--- src/rtl/sleep_ctrl.sv ---
// Core sleep controller: drains the pipeline on WFI, requests clock gating
// while asleep, and sequences a fixed-length wake-up before fetch resumes.
// Moore FSM; stall/sleep outputs are decoded from the state register only.
module sleep_ctrl #(
   parameter int unsigned WAKE_CYCLES   = 4,    // 1..15
   parameter int unsigned DRAIN_TIMEOUT = 255   // 2..255
) (
   input  logic        clk_i,
   input  logic        rst_n,
   input  logic        wfi_req_i,
   input  logic        pipe_empty_i,
   input  logic        lsu_busy_i,
   input  logic        irq_pending_i,
   input  logic        debug_req_i,
   input  logic        clr_err_i,
   output logic        stall_fetch_o,
   output logic        core_sleep_o,
   output logic        wfi_ack_o,
   output logic [1:0]  state_o,
   output logic        timeout_err_o,
   output logic [15:0] sleep_cnt_o
);

   localparam logic [1:0] ST_RUN   = 2'd0;
   localparam logic [1:0] ST_DRAIN = 2'd1;
   localparam logic [1:0] ST_SLEEP = 2'd2;
   localparam logic [1:0] ST_WAKE  = 2'd3;

   // Last drain count value before the attempt is abandoned.
   localparam logic [7:0] DRAIN_LAST = 8'(DRAIN_TIMEOUT - 1);
   localparam logic [3:0] WAKE_LOAD  = 4'(WAKE_CYCLES);

   logic [1:0]  r_state;
   logic [7:0]  r_drain_cnt;
   logic [3:0]  r_wake_cnt;
   logic        r_qual;        // qualify was seen at the previous DRAIN edge
   logic        r_ack;
   logic        r_err;
   logic [15:0] r_sleep_cnt;

   logic        w_wake;
   logic        w_qualify;
   logic [1:0]  w_state_nxt;
   logic [7:0]  w_drain_nxt;
   logic [3:0]  w_wake_nxt;
   logic        w_qual_nxt;
   logic        w_ack_evt;
   logic        w_timeout;
   logic        w_sleep_entry;

   assign w_wake    = irq_pending_i | debug_req_i;
   assign w_qualify = pipe_empty_i & ~lsu_busy_i;

   // Next-state, counter and event decode for the sleep FSM.
   always_comb begin
      w_state_nxt   = r_state;
      w_drain_nxt   = r_drain_cnt;
      w_wake_nxt    = r_wake_cnt;
      w_qual_nxt    = r_qual;
      w_ack_evt     = 1'b0;
      w_timeout     = 1'b0;
      w_sleep_entry = 1'b0;
      case (r_state)
         ST_RUN: begin
            // Counters are held cleared so every DRAIN starts from zero.
            w_drain_nxt = 8'd0;
            w_wake_nxt  = 4'd0;
            w_qual_nxt  = 1'b0;
            if (wfi_req_i) begin
               if (w_wake) begin
                  // WFI with a wake source already pending behaves as a NOP.
                  w_ack_evt = 1'b1;
               end else begin
                  w_state_nxt = ST_DRAIN;
               end
            end else begin
               w_state_nxt = ST_RUN;
            end
         end
         ST_DRAIN: begin
            if (w_wake) begin
               w_state_nxt = ST_RUN;
               w_ack_evt   = 1'b1;
               w_drain_nxt = 8'd0;
               w_qual_nxt  = 1'b0;
            end else if (w_qualify && r_qual) begin
               w_state_nxt   = ST_SLEEP;
               w_sleep_entry = 1'b1;
               w_drain_nxt   = 8'd0;
               w_qual_nxt    = 1'b0;
            end else if (r_drain_cnt == DRAIN_LAST) begin
               w_state_nxt = ST_RUN;
               w_ack_evt   = 1'b1;
               w_timeout   = 1'b1;
               w_drain_nxt = 8'd0;
               w_qual_nxt  = 1'b0;
            end else begin
               w_drain_nxt = r_drain_cnt + 8'd1;
               w_qual_nxt  = w_qualify;
            end
         end
         ST_SLEEP: begin
            if (w_wake) begin
               w_state_nxt = ST_WAKE;
               w_wake_nxt  = WAKE_LOAD;
            end else begin
               w_state_nxt = ST_SLEEP;
            end
         end
         ST_WAKE: begin
            // Wake sources are deliberately not looked at here.
            if (r_wake_cnt <= 4'd1) begin
               w_state_nxt = ST_RUN;
               w_ack_evt   = 1'b1;
               w_wake_nxt  = 4'd0;
            end else begin
               w_wake_nxt = r_wake_cnt - 4'd1;
            end
         end
         default: begin
            w_state_nxt = ST_RUN;
            w_drain_nxt = 8'd0;
            w_wake_nxt  = 4'd0;
            w_qual_nxt  = 1'b0;
         end
      endcase
   end

   // State, counters, ack pulse, sticky error and sleep-entry counter.
   always_ff @(posedge clk_i) begin
      if (!rst_n) begin
         r_state     <= ST_RUN;
         r_drain_cnt <= 8'd0;
         r_wake_cnt  <= 4'd0;
         r_qual      <= 1'b0;
         r_ack       <= 1'b0;
         r_err       <= 1'b0;
         r_sleep_cnt <= 16'd0;
      end else begin
         r_state     <= w_state_nxt;
         r_drain_cnt <= w_drain_nxt;
         r_wake_cnt  <= w_wake_nxt;
         r_qual      <= w_qual_nxt;
         // Suppressing back-to-back events keeps the ack a single-cycle pulse.
         r_ack       <= w_ack_evt & ~r_ack;
         if (w_timeout) begin
            r_err <= 1'b1;
         end else if (clr_err_i) begin
            r_err <= 1'b0;
         end else begin
            r_err <= r_err;
         end
         if (w_sleep_entry && (r_sleep_cnt != 16'hFFFF)) begin
            r_sleep_cnt <= r_sleep_cnt + 16'd1;
         end
      end
   end

   assign state_o       = r_state;
   assign stall_fetch_o = (r_state != ST_RUN);
   assign core_sleep_o  = (r_state == ST_SLEEP);
   assign wfi_ack_o     = r_ack;
   assign timeout_err_o = r_err;
   assign sleep_cnt_o   = r_sleep_cnt;

endmodule

--- config.mk ---
export PLATFORM = asap7
export DESIGN_NAME = sleep_ctrl
export DESIGN_NICKNAME = d
export VERILOG_FILES = /design/src/rtl/sleep_ctrl.sv
export SDC_FILE = /design/constraint.sdc
export NUM_CORES = 1
export LEC_CHECK = 0
export ABC_AREA = 1
export BUFFER_PORTS_ARGS = -buffer_cell BUFx2_ASAP7_75t_R
export CAP_MARGIN = 40
export CORE_UTILIZATION = 58
export CORNER = BC
export CTS_CLUSTER_SIZE = 40
export DETAILED_ROUTE_END_ITERATION = 10
export MAX_ROUTING_LAYER = M5
export PLACE_DENSITY = 0.92
export SLEW_MARGIN = 20
export SYNTH_ARGS = -nofsm -noshare
export SYNTH_HDL_FRONTEND = slang
export SYNTH_SLANG_ARGS = --single-unit
--- constraint.sdc ---
# times in ps, capacitances in fF
create_clock -name clk_i -period 260 [get_ports clk_i]
set_input_delay 26 -clock clk_i [delete_from_list [all_inputs] [get_ports clk_i]]
set_output_delay 26 -clock clk_i [all_outputs]
set_load 2 [all_outputs]
-- Word-level counts from Yosys, hierarchy flattened
Index checks and enable logic that the tools add are counted.
W data, S select, Z words.
- register bits after elaboration: 33
- input port bits: 8
- output and inout port bits: 22
- word-level logic and storage cells: 67
- $add $sub $neg: 3
- order comparisons: 1
- equality and inequality tests: 9
- muxes and demuxes: 33
- bitwise operators: 5
- reduce and logical (&&, ||, !) cells: 9
- operators with widths (cell ; count):
    $mux W8 ; 3
    $mux W1 ; 17
    $add A16 B1 Y16 const B ; 1
    $ne A16 B16 Y1 const B ; 1
    $pmux W8 S2 ; 1
    $mux W2 ; 6
    $pmux W4 S3 ; 1
    $add A8 B1 Y8 const B ; 1
    $eq A8 B8 Y1 const B ; 1
    $mux W4 ; 2
    $pmux W2 S4 ; 1
    $reduce_bool A2 Y1 ; 3
    $eq A2 B2 Y1 const B ; 2
    $le A4 B1 Y1 const B ; 1
    $ne A4 B4 Y1 const B ; 1
    $sub A4 B1 Y4 const B ; 1
    $ne A3 B3 Y1 const B ; 1
    $pmux W1 S3 ; 1
    $reduce_and A3 Y1 ; 1
    $reduce_bool A3 Y1 ; 1
    $and A1 B1 Y1 ; 2
    $eq A2 B1 Y1 const B ; 1
    $logic_and A1 B1 Y1 ; 2
    $logic_not A2 Y1 ; 1
    6 further kinds ; 7

-- Longest topological paths before layout
Gate-level depths: netlist of run 1.
- word-level depth: 7
- gate-level depth with buffers: 9
- depth with buffers taken out: 9

-- Worst setup path before layout of run 1
No wires, ideal clock.
- path kind: reg-to-reg
- start: reg r_sleep_cnt[0] (netlist: sleep_cnt_o[0])
- end: reg r_sleep_cnt[12] (netlist: sleep_cnt_o[12])
- library setup time: 15.3 ps
- arrival time: 182.3 ps
- required time: 244.7 ps
- path slack: 62.4 ps
- stages on the path, launching flop included: 10
- buffers on the path: 1
- clock period less this slack: 197.6 ps
- cells stage by stage: DFFHQNx1 -> NOR2x2 -> NAND2x1 -> NOR2x1 -> NAND2x1 -> NOR3x1 -> AOI21x1 -> BUFx6f -> NOR2x1 -> NOR2x1
- word-level cells in the longest chain between the ends: 2
- elaborated cells between the ends (all ways): 3
- classes of those cells: add/sub (1); eq/ne (1); reduce/logical (1)
- RTL lines (element ; RTL line ; RTL):
    start: declaration ; 39 ; logic [15:0] r_sleep_cnt;
    start signal: assignment ; 154 ; r_sleep_cnt <= r_sleep_cnt + 16'd1;
    branches (longest 2 deep; another with $add A16 B1 Y16) ; -- ;
Parallel ways; which one is timed is not known.
A chain may end at the register's enable or synchronous reset.

-- Worst setup path in the final report of run 1
- start: reg r_sleep_cnt[0] (netlist: sleep_cnt_o[0])
- end: reg r_sleep_cnt[8] (netlist: sleep_cnt_o[8])
Same word-level chain as after synthesis.

==> summary.txt, run 1 <==
Outcome
  – Run status: finished, final reports clean

Synth
  – Number of library cell types mapped by synthesis: 29
  – Yosys reg bits: 33
  – Cell Area, Synth: 30.0 um^2
  – Async set-reset flop share out of synthesis: 0%
  – Syn_nets: 260
  – Top FF cell, synth: DFFHQNx1
  – Synth Instances: 252
  – Yosys top cell area share: 32.0%
  – YS warnings: 1
  – Synth area leaders: DFFHQNx1, NOR2x1, NAND2x1
  – Yosys top cell by area: DFFHQNx1
  – Syn Area/Cell: 0.119 um^2
  – Register area share after synthesis: 32.0%

STA
  – PnR worst setup slack: ~35 ps
  – Hold Fails Final Rpt: 0
  – Worst rel slew slack: 72.0%
  – Clk_skew: 2.96 ps
  – Final setup vio count: 0
  – Post-route clock period utilization: 86.6%
  – Worst Max-Slew Pin Slew: slightly below 90 ps
  – Setup TNS: 0 ps
  – Slew Limit Fails: 0
  – Max Clk Rate: 4.44 GHz
  – Post-layout min period: 225 ps
  – RSZ-0062 raised after global routing: no

Global route
  – Total GRT Usage: 9.67%
  – Largest net degree at the start of global routing: 15
  – First-pass GRT wire length: between 800 and 900 um
  – Vias in the first global route: 2005
  – Residual overflow from global routing: 0

Clock network
  – Clock sink count: 33
  – Total CTS buffers: 5
  – CTS root buf: BUFx2
  – CTS tree: done
  – Hold-fix buffer count after cts: 0
  – Clock Latency Late Sink: approximately 38 ps
  – H-tree depth: 2
  – Max clock buf depth: 2
  – Clk slew on worst S/H paths: approximately 24 ps
  – Post-CTS Resized: 0
  – Setup Buffers After CTS: 0

Placed design
  – Post-DP Area: 33.4 um^2
  – IO Port Bufs: 29
  – Routability Congestion: 0.580
  – Setup Slack @ Placement: about 35 ps
  – Final HPWL DP: 388 um

Power and ir drop
  – Cell Pwr Density: 11200 nW/um^2
  – Leak Pwr: 20.7 nW
  – Power, Total: 0.000386 W
  – Maximum VDD drop: 3.51 mV

Finish
  – Reg area: 9.62 um^2
  – Design area: 34.4 um^2
  – Ant diodes: 0
  – Most frequent cells in the layout: NOR2x1, INVx1, BUFx2
  – Synthesis-to-layout area growth: 14.5%
  – Fillers: 258
  – Core Util, Final: 68.7%
  – Nets@finish: 293
  – Combined area of the multi-input logic cells: 17.9 um^2
  – Most common cell after layout, fill and taps aside: NOR2x1
  – Proportion of layout cells with a drive suffix above 1: a little over a quarter

Floorplanning
  – DIE AREA: 84.6 um^2
  – Die W: 9.20 um
  – Initial Util: 60.1%
  – DIE HEIGHT: 9.20 um
  – Ports: 30
  – Rows: 26
  – Core Area: approximately 50 um^2

Detailed routing
  – Initial DRC Count: 20
  – Vias: 2069
  – Routed WL: 483 um
  – Remaining antenna violation count: 0
  – Vias per inst: 6.12
  – Routed length on M2: 194 um
  – Routed M4 length: 30 um
  – WL/cell: between 1 and 1.5 um
  – Drt drc: 0
  – WL M3: 245 um
  – Iteration count of the initial detailed-routing pass: 2

Worst hold path
  – Hold_sp: clr_err_i
  – Hold path depth: 3
  – Worst min path class: primary input to flop
  – Hold endpoint: timeout_err_o$_SDFFE_PN0P_

Critical path
  – Reg2reg path depth: 8
  – Worst reg-to-reg setup slack: 35 ps
  – Arrival time worst endpoint: 255 ps
  – Crit Path Class: flop to flop
  – Endpoint class of the critical path: flop
  – Crit path max fanout: 11
  – Crit path required time: 290 ps
  – Reg-to-Reg End: sleep_cnt_o[8]$_SDFFE_PN0P_
  – RR Startpoint: sleep_cnt_o[0]$_SDFFE_PN0P_
  – Worst setup SP type: flop

Run
  – Number of max-cap violations: 0
==> final cells by class <==
type	instances	share of cell area, %
well taps	52	4.41
clock inverters	1	0.212
clock buffers	7	2.67
inverters	42	5.98
repair buffers	31	6.66
flip-flops and latches	33	28.0
multi-input cells	172	52.1
==> how the worst max path moves through the flow <==
stage / startpoint / to / slack [ps] / cells after the start
after floorplan: sleep_cnt_o[0]$_SDFFE_PN0P_ / sleep_cnt_o[12]$_SDFFE_PN0P_ / 62 / 9
after global placement: sleep_cnt_o[0]$_SDFFE_PN0P_ / sleep_cnt_o[1]$_SDFFE_PN0P_ / 42 / 8
after detailed placement: sleep_cnt_o[0]$_SDFFE_PN0P_ / sleep_cnt_o[8]$_SDFFE_PN0P_ / 35 / 8
after CTS: sleep_cnt_o[0]$_SDFFE_PN0P_ / sleep_cnt_o[8]$_SDFFE_PN0P_ / 35 / 8
after global routing: sleep_cnt_o[0]$_SDFFE_PN0P_ / sleep_cnt_o[8]$_SDFFE_PN0P_ / 25 / 8
final: sleep_cnt_o[0]$_SDFFE_PN0P_ / sleep_cnt_o[8]$_SDFFE_PN0P_ / 35 / 8
==> sequential cells by signal (all words and copies together), names as in the netlist <==
signal         cells
r_drain_cnt        8
wfi_ack_o          1
timeout_err_o      1
r_wake_cnt         4
sleep_cnt_o       16
r_qual             1
state_o            2
==> layer usage <==
layer,vias up,share of wire [%],track usage [%]
M7,-,0,-
M6,0,0,-
M5,0,2.5,2.09
M4,18,6.2,1.90
M3,96,51,15.3
M2,1099,40,16.7
M1,856,-,-
==> critical path, stage by stage, from the launching register on <==
cell      delay, ps
DFFHQNx1         55
NOR2x2           22
NAND2x1          22
NOR2x1           16
NAND2x1          14
NOR3x1           13
AOI21x1          45
NOR2x1           18
NOR2x1           10
==> kinds of logic after synthesis <==
family / after synthesis / share of synthesized area [%]
flip-flops: 33 / 32.0
AO/OA/AOI/OAI: 48 / 17.3
AND/OR/NAND/NOR: 116 / 38.1
XOR/XNOR: 8 / 4.27
buffers and inverters: 47 / 8.35
==> metrics by stage <==
step	hold slack, ps	instances
3_3_place_gp	42.2	330
2_1_floorplan	35.7	252
4_1_cts	4.85	338
6_report	5.37	338
5_1_grt	2.87	338
3_5_place_dp	42.7	330
==> Yosys cell counts (2+ instances only) <==
| cell | instances |
|---|---|
| OA21x2 | 8 |
| AOI21x1 | 14 |
| INVx2 | 3 |
| OR4x1 | 2 |
| NOR3x1 | 4 |
| NOR2x2 | 2 |
| BUFx2 | 3 |
| NAND3x2 | 2 |
| NAND2x1 | 31 |
| NOR2x1 | 43 |
| XOR2x2 | 5 |
| NAND3x1 | 2 |
| INVx1 | 36 |
| XNOR2x2 | 3 |
| DFFHQNx1 | 33 |
| AND4x1 | 3 |
| AND2x2 | 8 |
| AO21x1 | 10 |
| OAI21x1 | 15 |
| AND3x1 | 16 |
==> where the power goes <==
group / switching [W] / total [W] / internal [W]
clock: 0.0000703 / 0.000158 / 0.0000881
sequential: 0.00000251 / 0.000195 / 0.000193
combinational: 0.0000185 / 0.0000323 / 0.0000138
total: 0.0000913 / 0.000386 / 0.000295
No activity file was read; power rests on OpenSTA's default activity.
==> run 2: changes to the inputs <==
GPL_TIMING_DRIVEN = 0   (was default)
SLEW_MARGIN = default   (was 20)
==> run 2 against run 1 <==
Combinational power up 2%. First-iteration DRC count down 45%. Power down 14%. Worst setup slack better by 13 ps. Fmax up 6.4%. Critical endpoint is now sleep_cnt_o[14]$_SDFFE_PN0P_. Cell count up 0.30%. Largest power group unchanged. Via count down 1.3%. Critical path type unchanged.
==> summary.txt, run 2 (synthesis gave the netlist of run 1 again) <==
STA
  – Worst Max-Slew Pin Slew: 82.8 ps (-6.74 ps)
  – Slew Limit Fails: 0 (unchanged)
  – PnR worst setup slack: 48.2 ps (+13.5 ps)
  – Final setup vio count: 0 (unchanged)
  – Setup TNS: 0 ps (unchanged)
  – Hold Fails Final Rpt: 0 (unchanged)
  – Post-route clock period utilization: 81.5% (-5.2 points)
  – Max Clk Rate: 4.72 GHz (+6.4%)
  – RSZ-0062 raised after global routing: no
  – Post-layout min period: 212 ps (-13.5 ps)
  – Clk_skew: 2.74 ps (-0.223 ps)
  – Worst rel slew slack: 74.1% (+2.1 points)

Critical path
  – Crit path max fanout: 10 (-1)
  – Crit Path Class: flop to flop
  – Endpoint class of the critical path: flop
  – RR Startpoint: sleep_cnt_o[0]$_SDFFE_PN0P_
  – Reg-to-Reg End: sleep_cnt_o[14]$_SDFFE_PN0P_
  – Crit. Startpoint: sleep_cnt_o[0]$_SDFFE_PN0P_
  – Arrival time worst endpoint: 238 ps (-17 ps)
  – Crit path required time: 286 ps (-4 ps)
  – Reg2reg path depth: 9 (+1)
  – Worst reg-to-reg setup slack: 48 ps (+13 ps)
  – Worst setup SP type: flop

Global route
  – Total GRT Usage: 9.57% (-0.10 points)
  – Vias in the first global route: 2019 (+0.70%)
  – Residual overflow from global routing: 0 (unchanged)
  – Largest net degree at the start of global routing: 11 (-4)
  – First-pass GRT wire length: 828 um (-0.96%)

Clock network
  – H-tree depth: 2 (unchanged)
  – Hold-fix buffer count after cts: 0 (unchanged)
  – Clock sink count: 33 (unchanged)
  – Setup Buffers After CTS: 0 (unchanged)
  – Clock Latency Late Sink: 37 ps (about the same)
  – Max clock buf depth: 2 (unchanged)
  – CTS root buf: BUFx2
  – Clk slew on worst S/H paths: 22 ps (-3 ps)
  – Post-CTS Resized: 0 (unchanged)
  – Total CTS buffers: 5 (unchanged)
  – CTS tree: done

Detailed routing
  – Drt drc: 0 (unchanged)
  – Routed length on M2: 195 um (+0.52%)
  – Remaining antenna violation count: 0 (unchanged)
  – WL/cell: 1.42 um (-0.50%)
  – Routed WL: 482 um (-0.21%)
  – Vias: 2042 (-1.3%)
  – Routed M4 length: 25 um (-17%)
  – Max Used Layer: M5
  – WL M3: 245 um (unchanged)
  – Iteration count of the initial detailed-routing pass: 3 (+1)
  – Initial DRC Count: 11 (-45%)
  – Vias per inst: 6.02 (-1.6%)

Finish
  – Proportion of layout cells with a drive suffix above 1: 26.8% (+0.26 points)
  – Combined area of the multi-input logic cells: 17.9 um^2 (unchanged)
  – Max reg flops: 16 (unchanged)
  – Most common cell after layout, fill and taps aside: NOR2x1
  – Ant diodes: 0 (unchanged)
  – Fillers: 281 (+8.9%)
  – Most frequent cells in the layout: NOR2x1, BUFx2, INVx1
  – Synthesis-to-layout area growth: 13.7%
  – Nets@finish: 295 (+0.68%)
  – Reg area: 9.62 um^2 (unchanged)

Worst hold path
  – Hold endpoint: timeout_err_o$_SDFFE_PN0P_
  – Hold path depth: 3 (unchanged)
  – Worst min path class: primary input to flop
  – Hold_sp: clr_err_i

Placed design
  – Routability Congestion: 0.572 (-1.4%)
  – Setup Slack @ Placement: 49.2 ps (+14.6 ps)
  – IO Port Bufs: 28 (-3.4%)
  – Final HPWL DP: 396 um (+2.1%)

Power and ir drop
  – Leak Pwr: 20.4 nW (-1.1%)
  – Maximum VDD drop: 2.38 mV (-32%)
  – Cell Pwr Density: 9690 nW/um^2 (-14%)

Outcome
  – Run status: finished, final reports clean

Floorplanning
  – Rows: 26 (unchanged)
  – DIE AREA: 84.6 um^2 (unchanged)
  – Die W: 9.20 um (unchanged)
  – Initial Util: 60.1% (unchanged)
  – Core Area: 50.0 um^2 (unchanged)
  – Ports: 30 (unchanged)
  – DIE HEIGHT: 9.20 um (unchanged)

Run
  – Number of max-cap violations: 0 (unchanged)
[run 2: changes by cell type in the layout (fill, tap and decap cells not counted), sizes merged]
cell / before / now
BUF: 38 / 40
INV: 43 / 42
[run 2: critical path, stage by stage, from the launching register on]
cell	delay [ps]
DFFHQNx1	54
NOR2x2	22
NAND2x1	22
NOR2x1	16
NAND2x1	14
NOR3x1	13
AOI21x1	16
BUFx6f	21
NAND2x1	9
AOI21x1	9
[run 2: through the flow]
step | hold slack, ps | total power, W | std cells | utilization [%] | cell area, um^2
2_1_floorplan | 35.7 | 0.000229 | 252 | - | 30.0
3_3_place_gp | 42.0 | 0.000235 | 332 | 67.2 | 33.6
3_5_place_dp | 43.6 | 0.000236 | 332 | 67.2 | 33.6
4_1_cts | 6.13 | 0.000331 | 339 | 68.3 | 34.2
5_1_grt | 5.66 | 0.000338 | 339 | 68.3 | 34.2
6_report | 7.14 | 0.000331 | 339 | 68.3 | 34.2
[run 2: area by class of cell]
class	count	area share [%]
Buffer	5	1.32
Clock buffer	7	1.62
Inverter	42	6.02
Multi-Input combinational cell	172	52.5
Sequential cell	33	28.2
Tap cell	52	4.44
Timing Repair Buffer	28	5.98
[run 2: worst max path at each step]
stage	end	slack, ps	cells after the start
after floorplan	sleep_cnt_o[12]$_SDFFE_PN0P_	62	9
after detailed placement	sleep_cnt_o[12]$_SDFFE_PN0P_	49	9
after global placement	sleep_cnt_o[12]$_SDFFE_PN0P_	51	9
final	sleep_cnt_o[14]$_SDFFE_PN0P_	48	9
after CTS	sleep_cnt_o[14]$_SDFFE_PN0P_	48	9
after global routing	sleep_cnt_o[14]$_SDFFE_PN0P_	40	9
[run 2: per-layer routing]
layer	vias to the layer above	GRT usage [%]
M7	-	-
M6	0	-
M5	0	2.33
M4	18	2.04
M3	86	15.5
M2	1079	15.7
M1	859	-
[run 2: power by group]
| part | internal [W] | leakage [nW] | total, W | switching (W) |
|---|---|---|---|---|
| Combinational | 0.0000140 | 14.7 | 0.0000329 | 0.0000189 |
| Sequential | 0.000193 | 5.43 | 0.000195 | 0.00000252 |
| Clock | 0.0000401 | 0.348 | 0.000103 | 0.0000626 |
==> run 3: changes to the inputs <==
ABC_AREA = 0   (was 1)
CORE_UTILIZATION = 52   (was 58)
PLACE_DENSITY = 0.89   (was 0.92)
clock period = 170 ps   (was 260 ps; I/O delays follow)
==> run 3 against run 2 <==
Clock power rose by 100%. Via count up 2.4%. Area after synthesis decreased by 12%. Largest power group unchanged. First-iteration DRC count rose by 130%. The run now ends with negative setup slack unresolved.
==> summary.txt, run 3 <==
Outcome
  – Run status: complete, but fails checks
  – Violated checks: negative setup slack

Placed design
  – Routability Congestion: 0.526 (-8.0%)
  – Final HPWL DP: 334 um (-16%)
  – IO Port Bufs: 28 (unchanged)
  – Post-DP Area: 30.0 um^2 (-11%)

Power and ir drop
  – Leak Pwr: 25.2 nW (+23%)
  – Internal power: 0.000413 W (+67%)
  – Sw frac: 22.6% (-2.8 points)
  – Power, Total: 0.000533 W (+61%)
  – Sw power: 0.000120 W (+43%)
  – Combinational cell fraction of total power: 5.5% (-4.4 points)
  – Maximum VDD drop: 4.18 mV (+76%)
  – Sequential Power Share: 54.9% (-4.2 points)
  – Clock power share: 39.6% (+8.6 points)
  – Cell Pwr Density: 15700 nW/um^2 (+62%)

Finish
  – Synthesis-to-layout area growth: 28.8%
  – Nets@finish: 281 (-4.7%)
  – Max reg flops: 16 (unchanged)
  – Proportion of layout cells with a drive suffix above 1: 50.4% (+24 points)
  – Ant diodes: 0 (unchanged)
  – Fillers: 246 (-12%)
  – Most frequent cells in the layout: BUFx2, DFFHQNx1, BUFx3
  – Design area: 34.0 um^2 (-0.60%)
  – Most common cell after layout, fill and taps aside: BUFx2

Floorplanning
  – DIE AREA: 83.2 um^2 (-1.7%)
  – Rows: 26 (unchanged)
  – DIE HEIGHT: 9.12 um (-0.85%)
  – Die W: 9.12 um (-0.85%)
  – Ports: 30 (unchanged)
  – Core Area: 49.7 um^2 (-0.76%)
  – Initial Util: 53.1% (-7.0 points)

Worst hold path
  – Hold path depth: 4 (+1)
  – Worst min path class: primary input to flop
  – Hold_sp: clr_err_i

Critical path
  – Crit path required time: 201 ps (-85 ps)
  – RR Startpoint: sleep_cnt_o[0]$_SDFFE_PN0P_
  – Crit Path Class: flop to flop
  – Reg2reg path depth: 6 (-3)
  – Endpoint class of the critical path: flop
  – Worst setup SP type: flop
  – Crit. Startpoint: sleep_cnt_o[0]$_SDFFE_PN0P_
  – Crit path max fanout: 6 (-4)
  – Arrival time worst endpoint: 224 ps (-14 ps)

Detailed routing
  – Remaining antenna violation count: 0 (unchanged)
  – Routed WL: 507 um (+5.2%)
  – Vias: 2091 (+2.4%)
  – Drt drc: 0 (unchanged)
  – Initial DRC Count: 25 (+14)
  – Routed length on M2: 198 um (+1.5%)
  – Iteration count of the initial detailed-routing pass: 2 (-1)
  – Routed M4 length: 45 um (+80%)
  – Vias per inst: 6.41 (+6.5%)
  – WL M3: 242 um (-1.2%)
  – WL/cell: 1.56 um (+9.4%)

STA
  – Final setup vio count: 17 (+17)
  – Hold Fails Final Rpt: 0 (unchanged)
  – Post-layout min period: 193 ps (-18.5 ps)
  – Post-route clock period utilization: 114% (+32 points)
  – Worst rel slew slack: 87.4% (+13 points)
  – Worst Max-Slew Pin Slew: 40.3 ps (-42.4 ps)
  – Clk_skew: 3.72 ps (+0.978 ps)
  – Max Clk Rate: 5.17 GHz (+9.6%)
  – Slew Limit Fails: 0 (unchanged)
  – PnR worst setup slack: -23.3 ps (-71.5 ps)
  – RSZ-0062 raised after global routing: yes

Synth
  – Compound-cell area share of the yosys netlist: 21.0% (+3.7 points)
  – Register area share after synthesis: 36.5% (+4.5 points)
  – Simple-gate share of the synthesized area: 30.3% (-7.8 points)
  – Async set-reset flop share out of synthesis: 0% (unchanged)
  – Xor and xnor area share after synthesis: 2.49% (-1.8 points)
  – Post-synthesis adder-cell area fraction: 0% (unchanged)
  – Synth Instances: 208 (-17%)
  – Yosys top cell by area: DFFHQNx1
  – Syn_nets: 216 (-17%)
  – Yosys reg bits: 33 (unchanged)
  – Synth area leaders: DFFHQNx1, AND3x1, AO31x2
  – YS warnings: 1 (unchanged)
  – Cell Area, Synth: 26.4 um^2 (-12%)
  – Synth cell count leaders: DFFHQNx1, INVx1, AND3x1
  – Syn Area/Cell: 0.127 um^2 (+6.3%)
  – Number of library cell types mapped by synthesis: 34 (+17%)
  – Count leader, synth: DFFHQNx1
  – Top FF cell, synth: DFFHQNx1
  – Yosys top cell area share: 36.5% (+4.5 points)
  – Largest family of logic cells by synthesized area: simple AND/OR/NAND/NOR gates

Clock network
  – Clk slew on worst S/H paths: 24 ps (+3 ps)
  – H-tree depth: 2 (unchanged)
  – CTS tree: done
  – CTS root buf: BUFx2
  – Clock Latency Late Sink: 38 ps (about the same)
  – Max clock buf depth: 2 (unchanged)
  – Clock sink count: 33 (unchanged)
  – Hold-fix buffer count after cts: 0 (unchanged)
  – Total CTS buffers: 5 (unchanged)

Global route
  – Residual overflow from global routing: 0 (unchanged)
  – Vias in the first global route: 1897 (-6.0%)
  – First-pass GRT wire length: 813 um (-1.8%)
  – Largest net degree at the start of global routing: 11 (unchanged)
  – Total GRT Usage: 10.2% (+0.67 points)

Run
  – Number of max-cap violations: 0 (unchanged)
[run 3: per-stage QoR]
step	util (%)	setup WS, ps	setup TNS, ps	std cells	hold WS, ps
2_1_floorplan	-	-30.0	-313	208	34.4
3_3_place_gp	60.4	-38.5	-473	288	35.8
3_5_place_dp	60.4	-38.6	-487	288	37.0
4_1_cts	66.6	-21.8	-182	319	4.89
5_1_grt	68.4	-26.5	-265	326	4.51
6_report	68.4	-23.3	-214	326	5.36
[run 3: kinds of logic (layout without fill, tap and decap cells)]
family | Yosys count | count (layout)
AO/OA/AOI/OAI | 43 | 43
XOR/XNOR | 4 | 4
buffers and inverters | 44 | 110
flip-flops | 33 | 33
AND/OR/NAND/NOR | 84 | 84
[run 3: worst paths after layout]
kind                                                     end  slack, ps
worst max-delay path            sleep_cnt_o[12]$_SDFFE_PN0P_        -23
worst min-delay path              timeout_err_o$_SDFFE_PN0P_          5
worst max register to register  sleep_cnt_o[12]$_SDFFE_PN0P_        -23
worst min register to register  sleep_cnt_o[15]$_SDFFE_PN0P_         37
[run 3: what timing repair did]
item                       in CTS  in global routing
setup buffers                  21                  8
gates cloned                    2                  0
setup endpoints to repair      21                 25
pin swaps                      11                 14
gates resized for setup         8                  4
[run 3: area by class of cell]
| cell class | count | area [um^2] | share of cell area, % |
|---|---|---|---|
| Multi-Input combinational cell | 131 | 14.5 | 42.6 |
| Sequential cell | 33 | 9.64 | 28.4 |
| Timing Repair Buffer | 59 | 4.87 | 14.3 |
| Inverter | 33 | 1.52 | 4.47 |
| Tap cell | 52 | 1.52 | 4.47 |
| Buffer | 10 | 1.11 | 3.26 |
| Clock buffer | 8 | 0.831 | 2.45 |
[run 3: per-layer routing]
metal  track usage (%)  share of wire (%)
M3                15.5                 48
M7                   -                  0
M5                2.74                3.9
M4                2.36                8.9
M2                17.7                 39
M6                   -                  0
[run 3: critical path, cell delays in order (launching register included)]
cell      delay, ps
DFFHQNx2         45
OR4x2            37
OR5x1            38
BUFx6f           17
NOR2x2           12
AO31x2           17
AND3x2           19
[run 3: power groups by stage]
stage / clock, W / combinational [W] / sequential, W
after floorplan: 0 / 0.0000200 / 0.000305
after global placement: 0 / 0.0000281 / 0.000305
after detailed placement: 0 / 0.0000283 / 0.000305
after CTS: 0.000210 / 0.0000284 / 0.000293
after global routing: 0.000219 / 0.0000304 / 0.000293
final: 0.000211 / 0.0000292 / 0.000293
